$ cat src/rtl/wb_program_loader.sv
// Wishbone master that copies a streamed program image into memory,
// then hands the memory over to the core via core_select.
//
// Ports:
//   clk, reset             clock, synchronous active-high reset
//   start, len             begin a load of len words (IDLE/DONE/ERROR only)
//   pause                  hold the transfer; cyc stays high, stb drops
//   src_valid/data/ready   input word stream
//   cyc, stb, we           Wishbone master control
//   ADR_O, DAT_O, ack      Wishbone address, data and acknowledge
//   core_select            0 = loader owns memory, 1 = core owns memory
//   busy, done, err        status: active, completion pulse, sticky timeout
//   words_written          acked writes in the current load
module wb_program_loader #(
   parameter int                DATA_W      = 32,
   parameter int                ADDR_W      = 32,
   parameter logic [ADDR_W-1:0] BASE_ADDR   = '0,
   parameter int                ACK_TIMEOUT = 64
) (
   input  logic              clk,
   input  logic              reset,
   input  logic              start,
   input  logic [ADDR_W-1:0] len,
   input  logic              pause,
   input  logic              src_valid,
   input  logic [DATA_W-1:0] src_data,
   output logic              src_ready,
   output logic              cyc,
   output logic              stb,
   output logic              we,
   output logic [ADDR_W-1:0] ADR_O,
   output logic [DATA_W-1:0] DAT_O,
   input  logic              ack,
   output logic              core_select,
   output logic              busy,
   output logic              done,
   output logic              err,
   output logic [ADDR_W-1:0] words_written
);

   localparam int TMR_W = $clog2(ACK_TIMEOUT);
   localparam logic [TMR_W-1:0] TMR_LAST = TMR_W'(ACK_TIMEOUT - 1);

   typedef enum logic [2:0] {
      S_IDLE,
      S_FETCH,
      S_WRITE,
      S_PAUSE,
      S_DONE,
      S_ERROR
   } state_t;

   state_t            state_q, state_d;
   logic              cyc_q, cyc_d;
   logic              stb_q, stb_d;
   logic              we_q, we_d;
   logic [ADDR_W-1:0] adr_q, adr_d;
   logic [DATA_W-1:0] dat_q, dat_d;
   logic              core_q, core_d;
   logic              busy_q, busy_d;
   logic              done_q, done_d;
   logic              err_q, err_d;
   logic [ADDR_W-1:0] cnt_q, cnt_d;
   logic [ADDR_W-1:0] len_q, len_d;
   logic [ADDR_W-1:0] addr_q, addr_d;
   logic [TMR_W-1:0]  tmr_q, tmr_d;

   always_comb begin
      state_d   = state_q;
      cyc_d     = cyc_q;
      stb_d     = stb_q;
      we_d      = we_q;
      adr_d     = adr_q;
      dat_d     = dat_q;
      core_d    = core_q;
      done_d    = 1'b0;
      err_d     = err_q;
      cnt_d     = cnt_q;
      len_d     = len_q;
      addr_d    = addr_q;
      tmr_d     = tmr_q;
      src_ready = 1'b0;

      case (state_q)
         S_IDLE, S_DONE, S_ERROR: begin
            if (start) begin
               len_d  = len;
               addr_d = BASE_ADDR;
               cnt_d  = '0;
               err_d  = 1'b0;
               core_d = 1'b0;
               if (len == '0) begin
                  state_d = S_DONE;
                  done_d  = 1'b1;
                  core_d  = 1'b1;
               end else begin
                  state_d = S_FETCH;
                  cyc_d   = 1'b1;
               end
            end
         end
         S_FETCH: begin
            src_ready = !pause;
            if (src_valid && !pause) begin
               dat_d   = src_data;
               adr_d   = addr_q;
               stb_d   = 1'b1;
               we_d    = 1'b1;
               tmr_d   = '0;
               state_d = S_WRITE;
            end
         end
         S_WRITE: begin
            // ack beats pause: a word acked here is always counted
            if (ack) begin
               stb_d  = 1'b0;
               addr_d = addr_q + ADDR_W'(1);
               cnt_d  = cnt_q + ADDR_W'(1);
               if (cnt_q + ADDR_W'(1) == len_q) begin
                  state_d = S_DONE;
                  cyc_d   = 1'b0;
                  we_d    = 1'b0;
                  core_d  = 1'b1;
                  done_d  = 1'b1;
               end else begin
                  state_d = S_FETCH;
               end
            end else if (pause) begin
               stb_d   = 1'b0;
               state_d = S_PAUSE;
            end else if (tmr_q == TMR_LAST) begin
               state_d = S_ERROR;
               cyc_d   = 1'b0;
               stb_d   = 1'b0;
               we_d    = 1'b0;
               err_d   = 1'b1;
            end else begin
               tmr_d = tmr_q + TMR_W'(1);
            end
         end
         S_PAUSE: begin
            // same word is re-presented; ADR/DAT never changed
            if (!pause) begin
               stb_d   = 1'b1;
               tmr_d   = '0;
               state_d = S_WRITE;
            end
         end
         default: state_d = S_IDLE;
      endcase

      busy_d = (state_d == S_FETCH) || (state_d == S_WRITE) ||
               (state_d == S_PAUSE);
   end

   always_ff @(posedge clk) begin
      if (reset) begin
         state_q <= S_IDLE;
         cyc_q   <= 1'b0;
         stb_q   <= 1'b0;
         we_q    <= 1'b0;
         adr_q   <= '0;
         dat_q   <= '0;
         core_q  <= 1'b0;
         busy_q  <= 1'b0;
         done_q  <= 1'b0;
         err_q   <= 1'b0;
         cnt_q   <= '0;
         len_q   <= '0;
         addr_q  <= '0;
         tmr_q   <= '0;
      end else begin
         state_q <= state_d;
         cyc_q   <= cyc_d;
         stb_q   <= stb_d;
         we_q    <= we_d;
         adr_q   <= adr_d;
         dat_q   <= dat_d;
         core_q  <= core_d;
         busy_q  <= busy_d;
         done_q  <= done_d;
         err_q   <= err_d;
         cnt_q   <= cnt_d;
         len_q   <= len_d;
         addr_q  <= addr_d;
         tmr_q   <= tmr_d;
      end
   end

   assign cyc           = cyc_q;
   assign stb           = stb_q;
   assign we            = we_q;
   assign ADR_O         = adr_q;
   assign DAT_O         = dat_q;
   assign core_select   = core_q;
   assign busy          = busy_q;
   assign done          = done_q;
   assign err           = err_q;
   assign words_written = cnt_q;

endmodule

$ cat config.mk
export PLATFORM = asap7
export DESIGN_NAME = wb_program_loader
export DESIGN_NICKNAME = d
export VERILOG_FILES = /design/src/rtl/wb_program_loader.sv
export SDC_FILE = /design/constraint.sdc
export NUM_CORES = 1
export LEC_CHECK = 0
export BUFFER_PORTS_ARGS = -buffer_cell BUFx2_ASAP7_75t_R
export CAP_MARGIN = 20
export CORE_MARGIN = 1
export CORE_UTILIZATION = 25
export CORNER = TC
export CTS_CLUSTER_DIAMETER = 25
export CTS_CLUSTER_SIZE = 30
export DETAILED_ROUTE_END_ITERATION = 8
export SLEW_MARGIN = 5
export SYNTH_ARGS = -nofsm -noshare
export SYNTH_HDL_FRONTEND = slang
export SYNTH_SLANG_ARGS = --single-unit
$ cat constraint.sdc
# times in ps, capacitances in fF
create_clock -name clk -period 1387 [get_ports clk]
set_input_delay 69.35 -clock clk [delete_from_list [all_inputs] [get_ports clk]]
set_output_delay 69.35 -clock clk [all_outputs]
set_load 1 [all_outputs]
==> results of run 1 <==
## stage by stage
step | area (um^2) | worst slack [ps] | util | hold WS (ps)
final | 149 | 829 | 0.295 | 20.0
after detailed placement | 141 | 843 | 0.279 | 69.4
after floorplan | 128 | 883 | - | 66.9
after global placement | 141 | 850 | 0.279 | 69.0
after global routing | 149 | 819 | 0.295 | 14.9
after CTS | 149 | 834 | 0.295 | 16.4
## per-layer routing
metal	share of wire	track usage
M4	0.11	0.0287
M2	0.41	0.147
M7	0	0
M6	0	0
M3	0.45	0.116
M5	0.032	0.0173
## worst max-delay path by stage
stage | start | end | slack (ps) | cells past startpoint
3_3_place_gp | words_written[0] | done | 850 | 10
2_1_floorplan | addr_q[19] | addr_q[31] | 883 | 10
5_1_grt | words_written[0] | busy | 819 | 10
6_report | words_written[0] | busy | 829 | 10
4_1_cts | words_written[0] | busy | 834 | 10
3_5_place_dp | words_written[0] | busy | 843 | 10
## registers in the layout, summed over array words and instances (netlist names)
| name | count |
|---|---|
| core_select | 1 |
| tmr_q | 6 |
| ADR_O | 32 |
| words_written | 32 |
| done | 1 |
| stb | 1 |
| addr_q | 32 |
| err | 1 |
| we | 1 |
| busy | 1 |
| DAT_O | 32 |
| state_q | 3 |
| len_q | 32 |
| cyc | 1 |
## area by class of cell
class / count / area (um^2)
fill: 2260 / 357
clock inverter: 10 / 1.92
clock buffer: 22 / 6.25
tap: 166 / 4.84
multi-input combinational: 623 / 65.7
sequential: 176 / 51.3
timing repair buffer: 179 / 13.1
inverter: 139 / 6.09
## cells by family after synthesis
group,after synthesis
xor+xnor,52
flops,176
simple gates,311
buf+inv,207
compound gates,260
## synthesized netlist by cell type, types with 2 or more instances
| library cell | count | area [um^2] |
|---|---|---|
| DFFHQNx1_ASAP7_75t_R | 176 | 51.3 |
| INVx1_ASAP7_75t_R | 139 | 6.08 |
| OA211x2_ASAP7_75t_R | 104 | 12.1 |
| NAND2x1_ASAP7_75t_R | 88 | 7.70 |
| AO21x1_ASAP7_75t_R | 74 | 6.47 |
| BUFx2_ASAP7_75t_R | 66 | 4.81 |
| OR3x1_ASAP7_75t_R | 52 | 4.55 |
| XNOR2x2_ASAP7_75t_R | 40 | 6.42 |
| AND2x2_ASAP7_75t_R | 37 | 3.24 |
| OR4x1_ASAP7_75t_R | 36 | 3.67 |
| AND3x1_ASAP7_75t_R | 27 | 2.36 |
| OR2x2_ASAP7_75t_R | 21 | 1.84 |
| OA21x2_ASAP7_75t_R | 20 | 2.04 |
| OAI21x1_ASAP7_75t_R | 18 | 2.10 |
| NOR2x1_ASAP7_75t_R | 17 | 1.49 |
| AOI21x1_ASAP7_75t_R | 16 | 1.87 |
| OR5x1_ASAP7_75t_R | 16 | 1.87 |
| XOR2x2_ASAP7_75t_R | 11 | 1.76 |
| AO32x1_ASAP7_75t_R | 8 | 0.933 |
| OAI22x1_ASAP7_75t_R | 7 | 1.02 |
| AND4x1_ASAP7_75t_R | 6 | 0.612 |
| AND5x1_ASAP7_75t_R | 6 | 0.700 |
| AOI22x1_ASAP7_75t_R | 3 | 0.437 |
| OA22x2_ASAP7_75t_R | 3 | 0.437 |
| AO221x1_ASAP7_75t_R | 2 | 0.292 |
| AOI211x1_ASAP7_75t_R | 2 | 0.350 |
| BUFx3_ASAP7_75t_R | 2 | 0.175 |
| NAND3x1_ASAP7_75t_R | 2 | 0.321 |
| NOR3x1_ASAP7_75t_R | 2 | 0.321 |
## cell usage in the layout, fill, tap and decap left out, drive strengths merged, types with 20 or more instances in the layout
| master | instances |
|---|---|
| XNOR2 | 41 |
| NAND2 | 88 |
| OR3 | 52 |
| OA21 | 20 |
| BUF | 201 |
| OR4 | 36 |
| INV | 145 |
| OR2 | 21 |
| OA211 | 104 |
| AO21 | 74 |
| AND3 | 28 |
| DFFHQN | 176 |
| AND2 | 37 |
## power breakdown
group	switching [mW]	total (mW)	internal, mW	leakage [nW]
combinational	0.0212	0.0434	0.0221	91.7
clock	0.0690	0.169	0.0997	11.1
sequential	0.00414	0.164	0.159	38.9
total	0.0944	0.376	0.281	142
==> tab_implementation.tex, run 1 <==
\begin{tabular}{lr}
\hline
Metric & Value \\
\hline
\multicolumn{2}{l}{\textbf{Run status}} \\
\quad Status & finished clean \\
\multicolumn{2}{l}{\textbf{Yosys}} \\
\quad Ys Warns & 1 \\
\quad Adder-cell share of the synthesized area & 0 \\
\quad Largest family of logic cells by synthesized area & simple AND/OR/NAND/NOR gates \\
\quad Most frequently used flop master after synthesis & DFFHQNx1\_ASAP7\_75t\_R \\
\quad Avg Cell Area, Syn & 0.127 um\^{}2 \\
\quad Simple-Gate Fraction of Synth Area & 0.225 \\
\quad Flops \& latches, synth & 176 \\
\quad Sequential share of the synthesized area & 0.401 \\
\quad Cell count after synthesis & 1,006 \\
\quad Xor/xnor cell area share of the yosys netlist & 0.0652 \\
\quad Async set-reset flop share out of synthesis & 0 \\
\quad Compound-cell area share of the yosys netlist & 0.223 \\
\quad Area of the mapped netlist & 128 um\^{}2 \\
\quad Count of distinct cell types in the synthesized netlist & 34 \\
\quad Net count after synthesis & 1,076 \\
\multicolumn{2}{l}{\textbf{GRT}} \\
\quad Via count of the first global-routing pass & 8,754 \\
\quad Pin count of the biggest net entering global routing & 71 \\
\quad First-pass GRT wire length & 4840 um \\
\quad GRT Residual Overflow & 0 \\
\quad Global routing usage summed across all routing layers & 0.0630 \\
\multicolumn{2}{l}{\textbf{Run}} \\
\quad Number of max-capacitance violations reported & 0 \\
\multicolumn{2}{l}{\textbf{Layout}} \\
\quad Number of non-filler instances in the completed layout & 1,315 \\
\quad Fraction of layout instances using a drive strength above 1 & 0.393 \\
\quad Final \#Nets & 1,206 \\
\quad Number of antenna cells inserted & 0 \\
\quad Layout area overhead & 16.6\% \\
\multicolumn{2}{l}{\textbf{Route}} \\
\quad Total M4 wirelength after detailed routing & 333 um \\
\quad Iteration-0 DRC Markers & 279 \\
\quad Drc violations & 0 \\
\quad Antenna-violating nets left & 0 \\
\quad WL M2 & 1290 um \\
\quad Wire length per cell & 2.40 um \\
\quad Routed via count divided by cell count & 7.30 \\
\quad Vias & 9,604 \\
\quad First drt pass iteration count & 4 \\
\quad Total Routed Length & 3160 um \\
\quad Routed length on M3 & 1430 um \\
\multicolumn{2}{l}{\textbf{Pwr}} \\
\quad PwrDens & 2520 nW/um\^{}2 \\
\quad Peak VDD IR & 730 uV \\
\quad Power, Total & 0.376 mW \\
\quad Leakage power & 142 nW \\
\multicolumn{2}{l}{\textbf{STA}} \\
\quad Setup violators final & 0 \\
\quad Shortest period the worst path allows & 559 ps \\
\quad Total Negative Setup Slacks & 0 ps \\
\quad Transition time at the pin with the least slew margin & 242 ps \\
\quad Worst Skew & 8.69 ps \\
\quad Total count of max-transition violations in the final report & 0 \\
\quad Number of hold violations in the final report & 0 \\
\quad F\_max & 1.79 GHz \\
\quad RSZ-0062 raised after global routing & no \\
\quad Headroom to the max-slew limit & 0.243 \\
\quad Fraction of the cycle the final worst path needs & 0.403 \\
\multicolumn{2}{l}{\textbf{Setup path}} \\
\quad Critical path fanouts, max & 19 \\
\quad CP cell instances & OR4x1, OR3x1, OR3x1, OR2x2, XNOR2x2, AND5x1, AND4x1, OAI22x1, AND2x2, OA211x2 \\
\quad Critical path class & reg2reg \\
\quad Kind of start point of the critical path & flip-flop \\
\quad Cell repeated most along the worst path & OR3x1\_ASAP7\_75t\_R \\
\quad Worst setup EP type & flip-flop \\
\quad Setup slack on the worst flop-to-flop path & 829 ps \\
\quad Cell family with most CP delay & simple AND/OR/NAND/NOR gates \\
\quad Maximum cell stage delay along the critical path & 94 ps \\
\quad Worst reg2reg endpoint & busy \\
\quad Reg-to-reg startpoint & words\_written[0] \\
\quad Reg2Reg Depth & 10 \\
\quad Buffers and inverters on the worst path & 0 \\
\quad Crit path required time & 1458 ps \\
\quad Highest-delay cell along the critical path & OR3x1\_ASAP7\_75t\_R \\
\quad Critical path data arrival time & 630 ps \\
\multicolumn{2}{l}{\textbf{Floorplanning}} \\
\quad Number of ports placed on the die boundary & 174 \\
\quad Number of cell rows & 83 \\
\quad Standard cell core area & 506 um\^{}2 \\
\quad Die outline width & 24.6 um \\
\quad Chip Height & 24.6 um \\
\quad Die area & 607 um\^{}2 \\
\quad Initial cell density of the core & 0.253 \\
\multicolumn{2}{l}{\textbf{Placed design}} \\
\quad Placed Instances & 1,283 \\
\quad HPWL after detailed placement & 2260 um \\
\quad Routability congestion estimate from global placement & 0.566 \\
\quad Port-buffer cells & 173 \\
\multicolumn{2}{l}{\textbf{Clock tree}} \\
\quad H-tree depth reported by CTS & 4 \\
\quad TritonCTS clock tree & done \\
\quad Number of buffers added to fix hold violations after cts & 0 \\
\quad Bufs on Longest Clock Path & 2 \\
\quad Resize count post-CTS & 0 \\
\quad Clk sink count & 176 \\
\quad Total CTS buffers & 17 \\
\quad Worst skew pair latency & 82 ps \\
\quad Clock root buffer & BUFx8\_ASAP7\_75t\_R \\
\quad Clock edge transition at the registers on the reported setup and hold paths & 17 ps \\
\quad Setup bufs post-CTS & 0 \\
\multicolumn{2}{l}{\textbf{Hold path}} \\
\quad Worst Min Path Start & src\_data[26] \\
\quad Endpoint, Worst Hold & DAT\_O[26] \\
\quad Cell depth of the worst min-delay path & 2 \\
\quad Path category of the worst min-delay check & in2reg \\
\hline
\end{tabular}
(Power assumes the default switching activity.)
==> run 2, diff against run 1 <==
==> constraint.sdc (replaced) <==
# times in ps, capacitances in fF
create_clock -name clk -period 580 [get_ports clk]
set_input_delay 29 -clock clk [delete_from_list [all_inputs] [get_ports clk]]
set_output_delay 29 -clock clk [all_outputs]
set_load 1 [all_outputs]
==> tab_implementation.tex, run 2 (synthesis results as in run 1) <==
\begin{tabular}{lr}
\hline
Metric & Value \\
\hline
\multicolumn{2}{l}{\textbf{Run status}} \\
\quad Status & finished clean \\
\multicolumn{2}{l}{\textbf{Setup path}} \\
\quad Critical path data arrival time & 593 ps \\
\quad Last element of the critical path & addr\_q[31] \\
\quad Worst setup EP type & flip-flop \\
\quad Crit path required time & 645 ps \\
\quad Worst reg2reg endpoint & addr\_q[31] \\
\quad Setup slack on the worst flop-to-flop path & 52 ps \\
\quad Reg-to-reg startpoint & addr\_q[4] \\
\quad Timing startpoint of the critical path & addr\_q[4] \\
\quad Reg2Reg Depth & 10 \\
\quad Critical path class & reg2reg \\
\quad Critical path fanouts, max & 6 \\
\quad Kind of start point of the critical path & flip-flop \\
\multicolumn{2}{l}{\textbf{Placed design}} \\
\quad HPWL after detailed placement & 2290 um \\
\quad Placed Instances & 1,289 \\
\quad Routability congestion estimate from global placement & 0.567 \\
\quad Port-buffer cells & 173 \\
\quad Post-Place Setup Slack & 53.5 ps \\
\quad Standard cell area after detailed placement & 142 um\^{}2 \\
\multicolumn{2}{l}{\textbf{GRT}} \\
\quad Via count of the first global-routing pass & 9,355 \\
\quad First-pass GRT wire length & 5060 um \\
\quad Global routing usage summed across all routing layers & 0.0654 \\
\quad Pin count of the biggest net entering global routing & 98 \\
\quad GRT Residual Overflow & 0 \\
\multicolumn{2}{l}{\textbf{STA}} \\
\quad Worst Skew & 7.32 ps \\
\quad Post-route setup slack & 52.0 ps \\
\quad Setup violators final & 0 \\
\quad Worst hold slack after final layout & 10.8 ps \\
\quad Shortest period the worst path allows & 528 ps \\
\quad RSZ-0062 raised after global routing & no \\
\quad Headroom to the max-slew limit & 0.210 \\
\quad Transition time at the pin with the least slew margin & 253 ps \\
\quad Number of hold violations in the final report & 0 \\
\quad Total Negative Setup Slacks & 0 ps \\
\quad Total count of max-transition violations in the final report & 0 \\
\quad F\_max & 1.89 GHz \\
\quad Fraction of the cycle the final worst path needs & 0.910 \\
\multicolumn{2}{l}{\textbf{Layout}} \\
\quad Number of antenna cells inserted & 0 \\
\quad Layout filler cell count & 2,260 \\
\quad Most common cell after layout, fill and taps aside & BUFx2\_ASAP7\_75t\_R \\
\quad Leading cell types in the layout, fill and taps excluded & BUFx2\_ASAP7\_75t\_R, DFFHQNx1\_ASAP7\_75t\_R, INVx1\_ASAP7\_75t\_R \\
\quad Number of non-filler instances in the completed layout & 1,449 \\
\quad End-of-flow core utilization & 0.314 \\
\quad Final design area excluding fillers & 159 um\^{}2 \\
\quad Final \#Nets & 1,341 \\
\quad Layout area overhead & 24.1\% \\
\quad Fraction of layout instances using a drive strength above 1 & 0.457 \\
\multicolumn{2}{l}{\textbf{Route}} \\
\quad Antenna-violating nets left & 0 \\
\quad Routed length on M3 & 1570 um \\
\quad Drc violations & 0 \\
\quad Total M4 wirelength after detailed routing & 294 um \\
\quad Iteration-0 DRC Markers & 232 \\
\quad Wire length per cell & 2.28 um \\
\quad WL M2 & 1370 um \\
\quad First drt pass iteration count & 6 \\
\quad Total Routed Length & 3310 um \\
\quad Routed via count divided by cell count & 6.98 \\
\quad Vias & 10,100 \\
\multicolumn{2}{l}{\textbf{Clock tree}} \\
\quad Total CTS buffers & 17 \\
\quad Clock root buffer & BUFx8\_ASAP7\_75t\_R \\
\quad Clk sink count & 176 \\
\quad TritonCTS clock tree & done \\
\quad Number of buffers added to fix hold violations after cts & 128 \\
\quad H-tree depth reported by CTS & 4 \\
\quad Setup bufs post-CTS & 0 \\
\quad Resize count post-CTS & 0 \\
\quad Bufs on Longest Clock Path & 2 \\
\quad Clock edge transition at the registers on the reported setup and hold paths & 15 ps \\
\quad Worst skew pair latency & 82 ps \\
\multicolumn{2}{l}{\textbf{Hold path}} \\
\quad Path category of the worst min-delay check & in2reg \\
\multicolumn{2}{l}{\textbf{Pwr}} \\
\quad Leakage power & 151 nW \\
\quad Power, Total & 0.902 mW \\
\quad PwrDens & 5670 nW/um\^{}2 \\
\quad Peak VDD IR & 2110 uV \\
\multicolumn{2}{l}{\textbf{Floorplanning}} \\
\quad Standard cell core area & 506 um\^{}2 \\
\quad Number of ports placed on the die boundary & 174 \\
\quad Die area & 607 um\^{}2 \\
\quad Die outline width & 24.6 um \\
\quad Initial cell density of the core & 0.253 \\
\quad Number of cell rows & 83 \\
\quad Chip Height & 24.6 um \\
\multicolumn{2}{l}{\textbf{Run}} \\
\quad Number of max-capacitance violations reported & 0 \\
\hline
\end{tabular}
-- run 2: changes by cell type in the layout (fill, tap and decap cells not counted), sizes merged --
cell	before	now
BUF	201	334
INV	145	146
-- run 2: worst max-delay path, stage by stage, from the launching register on --
cell                  delay, ps
DFFHQNx1_ASAP7_75t_R         68
OR4x1_ASAP7_75t_R            42
OR4x1_ASAP7_75t_R            38
OR5x1_ASAP7_75t_R            47
OR5x1_ASAP7_75t_R            59
OR5x1_ASAP7_75t_R            68
OR4x1_ASAP7_75t_R            53
OR3x1_ASAP7_75t_R            43
OR3x1_ASAP7_75t_R            46
OAI21x1_ASAP7_75t_R          17
AND3x2_ASAP7_75t_R           29
-- run 2: layer usage --
layer	GRT usage	vias up	part of all wire
M3	0.128	569	0.47
M1	-	3987	-
M2	0.152	5477	0.41
M6	0	0	0
M7	0	-	0
M5	0.0136	0	0.024
M4	0.0250	87	0.089
-- run 2: worst min-delay path by stage --
| stage | from | cells past startpoint | end | slack [ps] |
|---|---|---|---|---|
| 4_1_cts | len[24] | 3 | len_q[24] | 0.07 |
| 6_report | ack | 3 | words_written[29] | 11 |
| 2_1_floorplan | src_data[0] | 1 | DAT_O[0] | 48 |
| 3_3_place_gp | src_data[5] | 2 | DAT_O[5] | 65 |
| 3_5_place_dp | src_data[15] | 2 | DAT_O[15] | 65 |
| 5_1_grt | ack | 3 | words_written[29] | 9 |
-- run 2: area by class of cell --
class | instances | area [um^2] | share of cell area
Clock buffer | 20 | 5.83 | 0.0367
Sequential cell | 176 | 51.3 | 0.323
Inverter | 139 | 6.09 | 0.0383
Multi-Input combinational cell | 623 | 65.7 | 0.413
Timing Repair Buffer | 314 | 23.2 | 0.146
Tap cell | 166 | 4.84 | 0.0304
Clock inverter | 11 | 2.03 | 0.0127
-- run 2: power breakdown --
group / internal [mW] / switching (mW) / leakage, nW
Clock: 0.225 / 0.166 / 10.6
Sequential: 0.381 / 0.00946 / 38.9
Combinational: 0.0640 / 0.0557 / 102
Total: 0.670 / 0.231 / 151
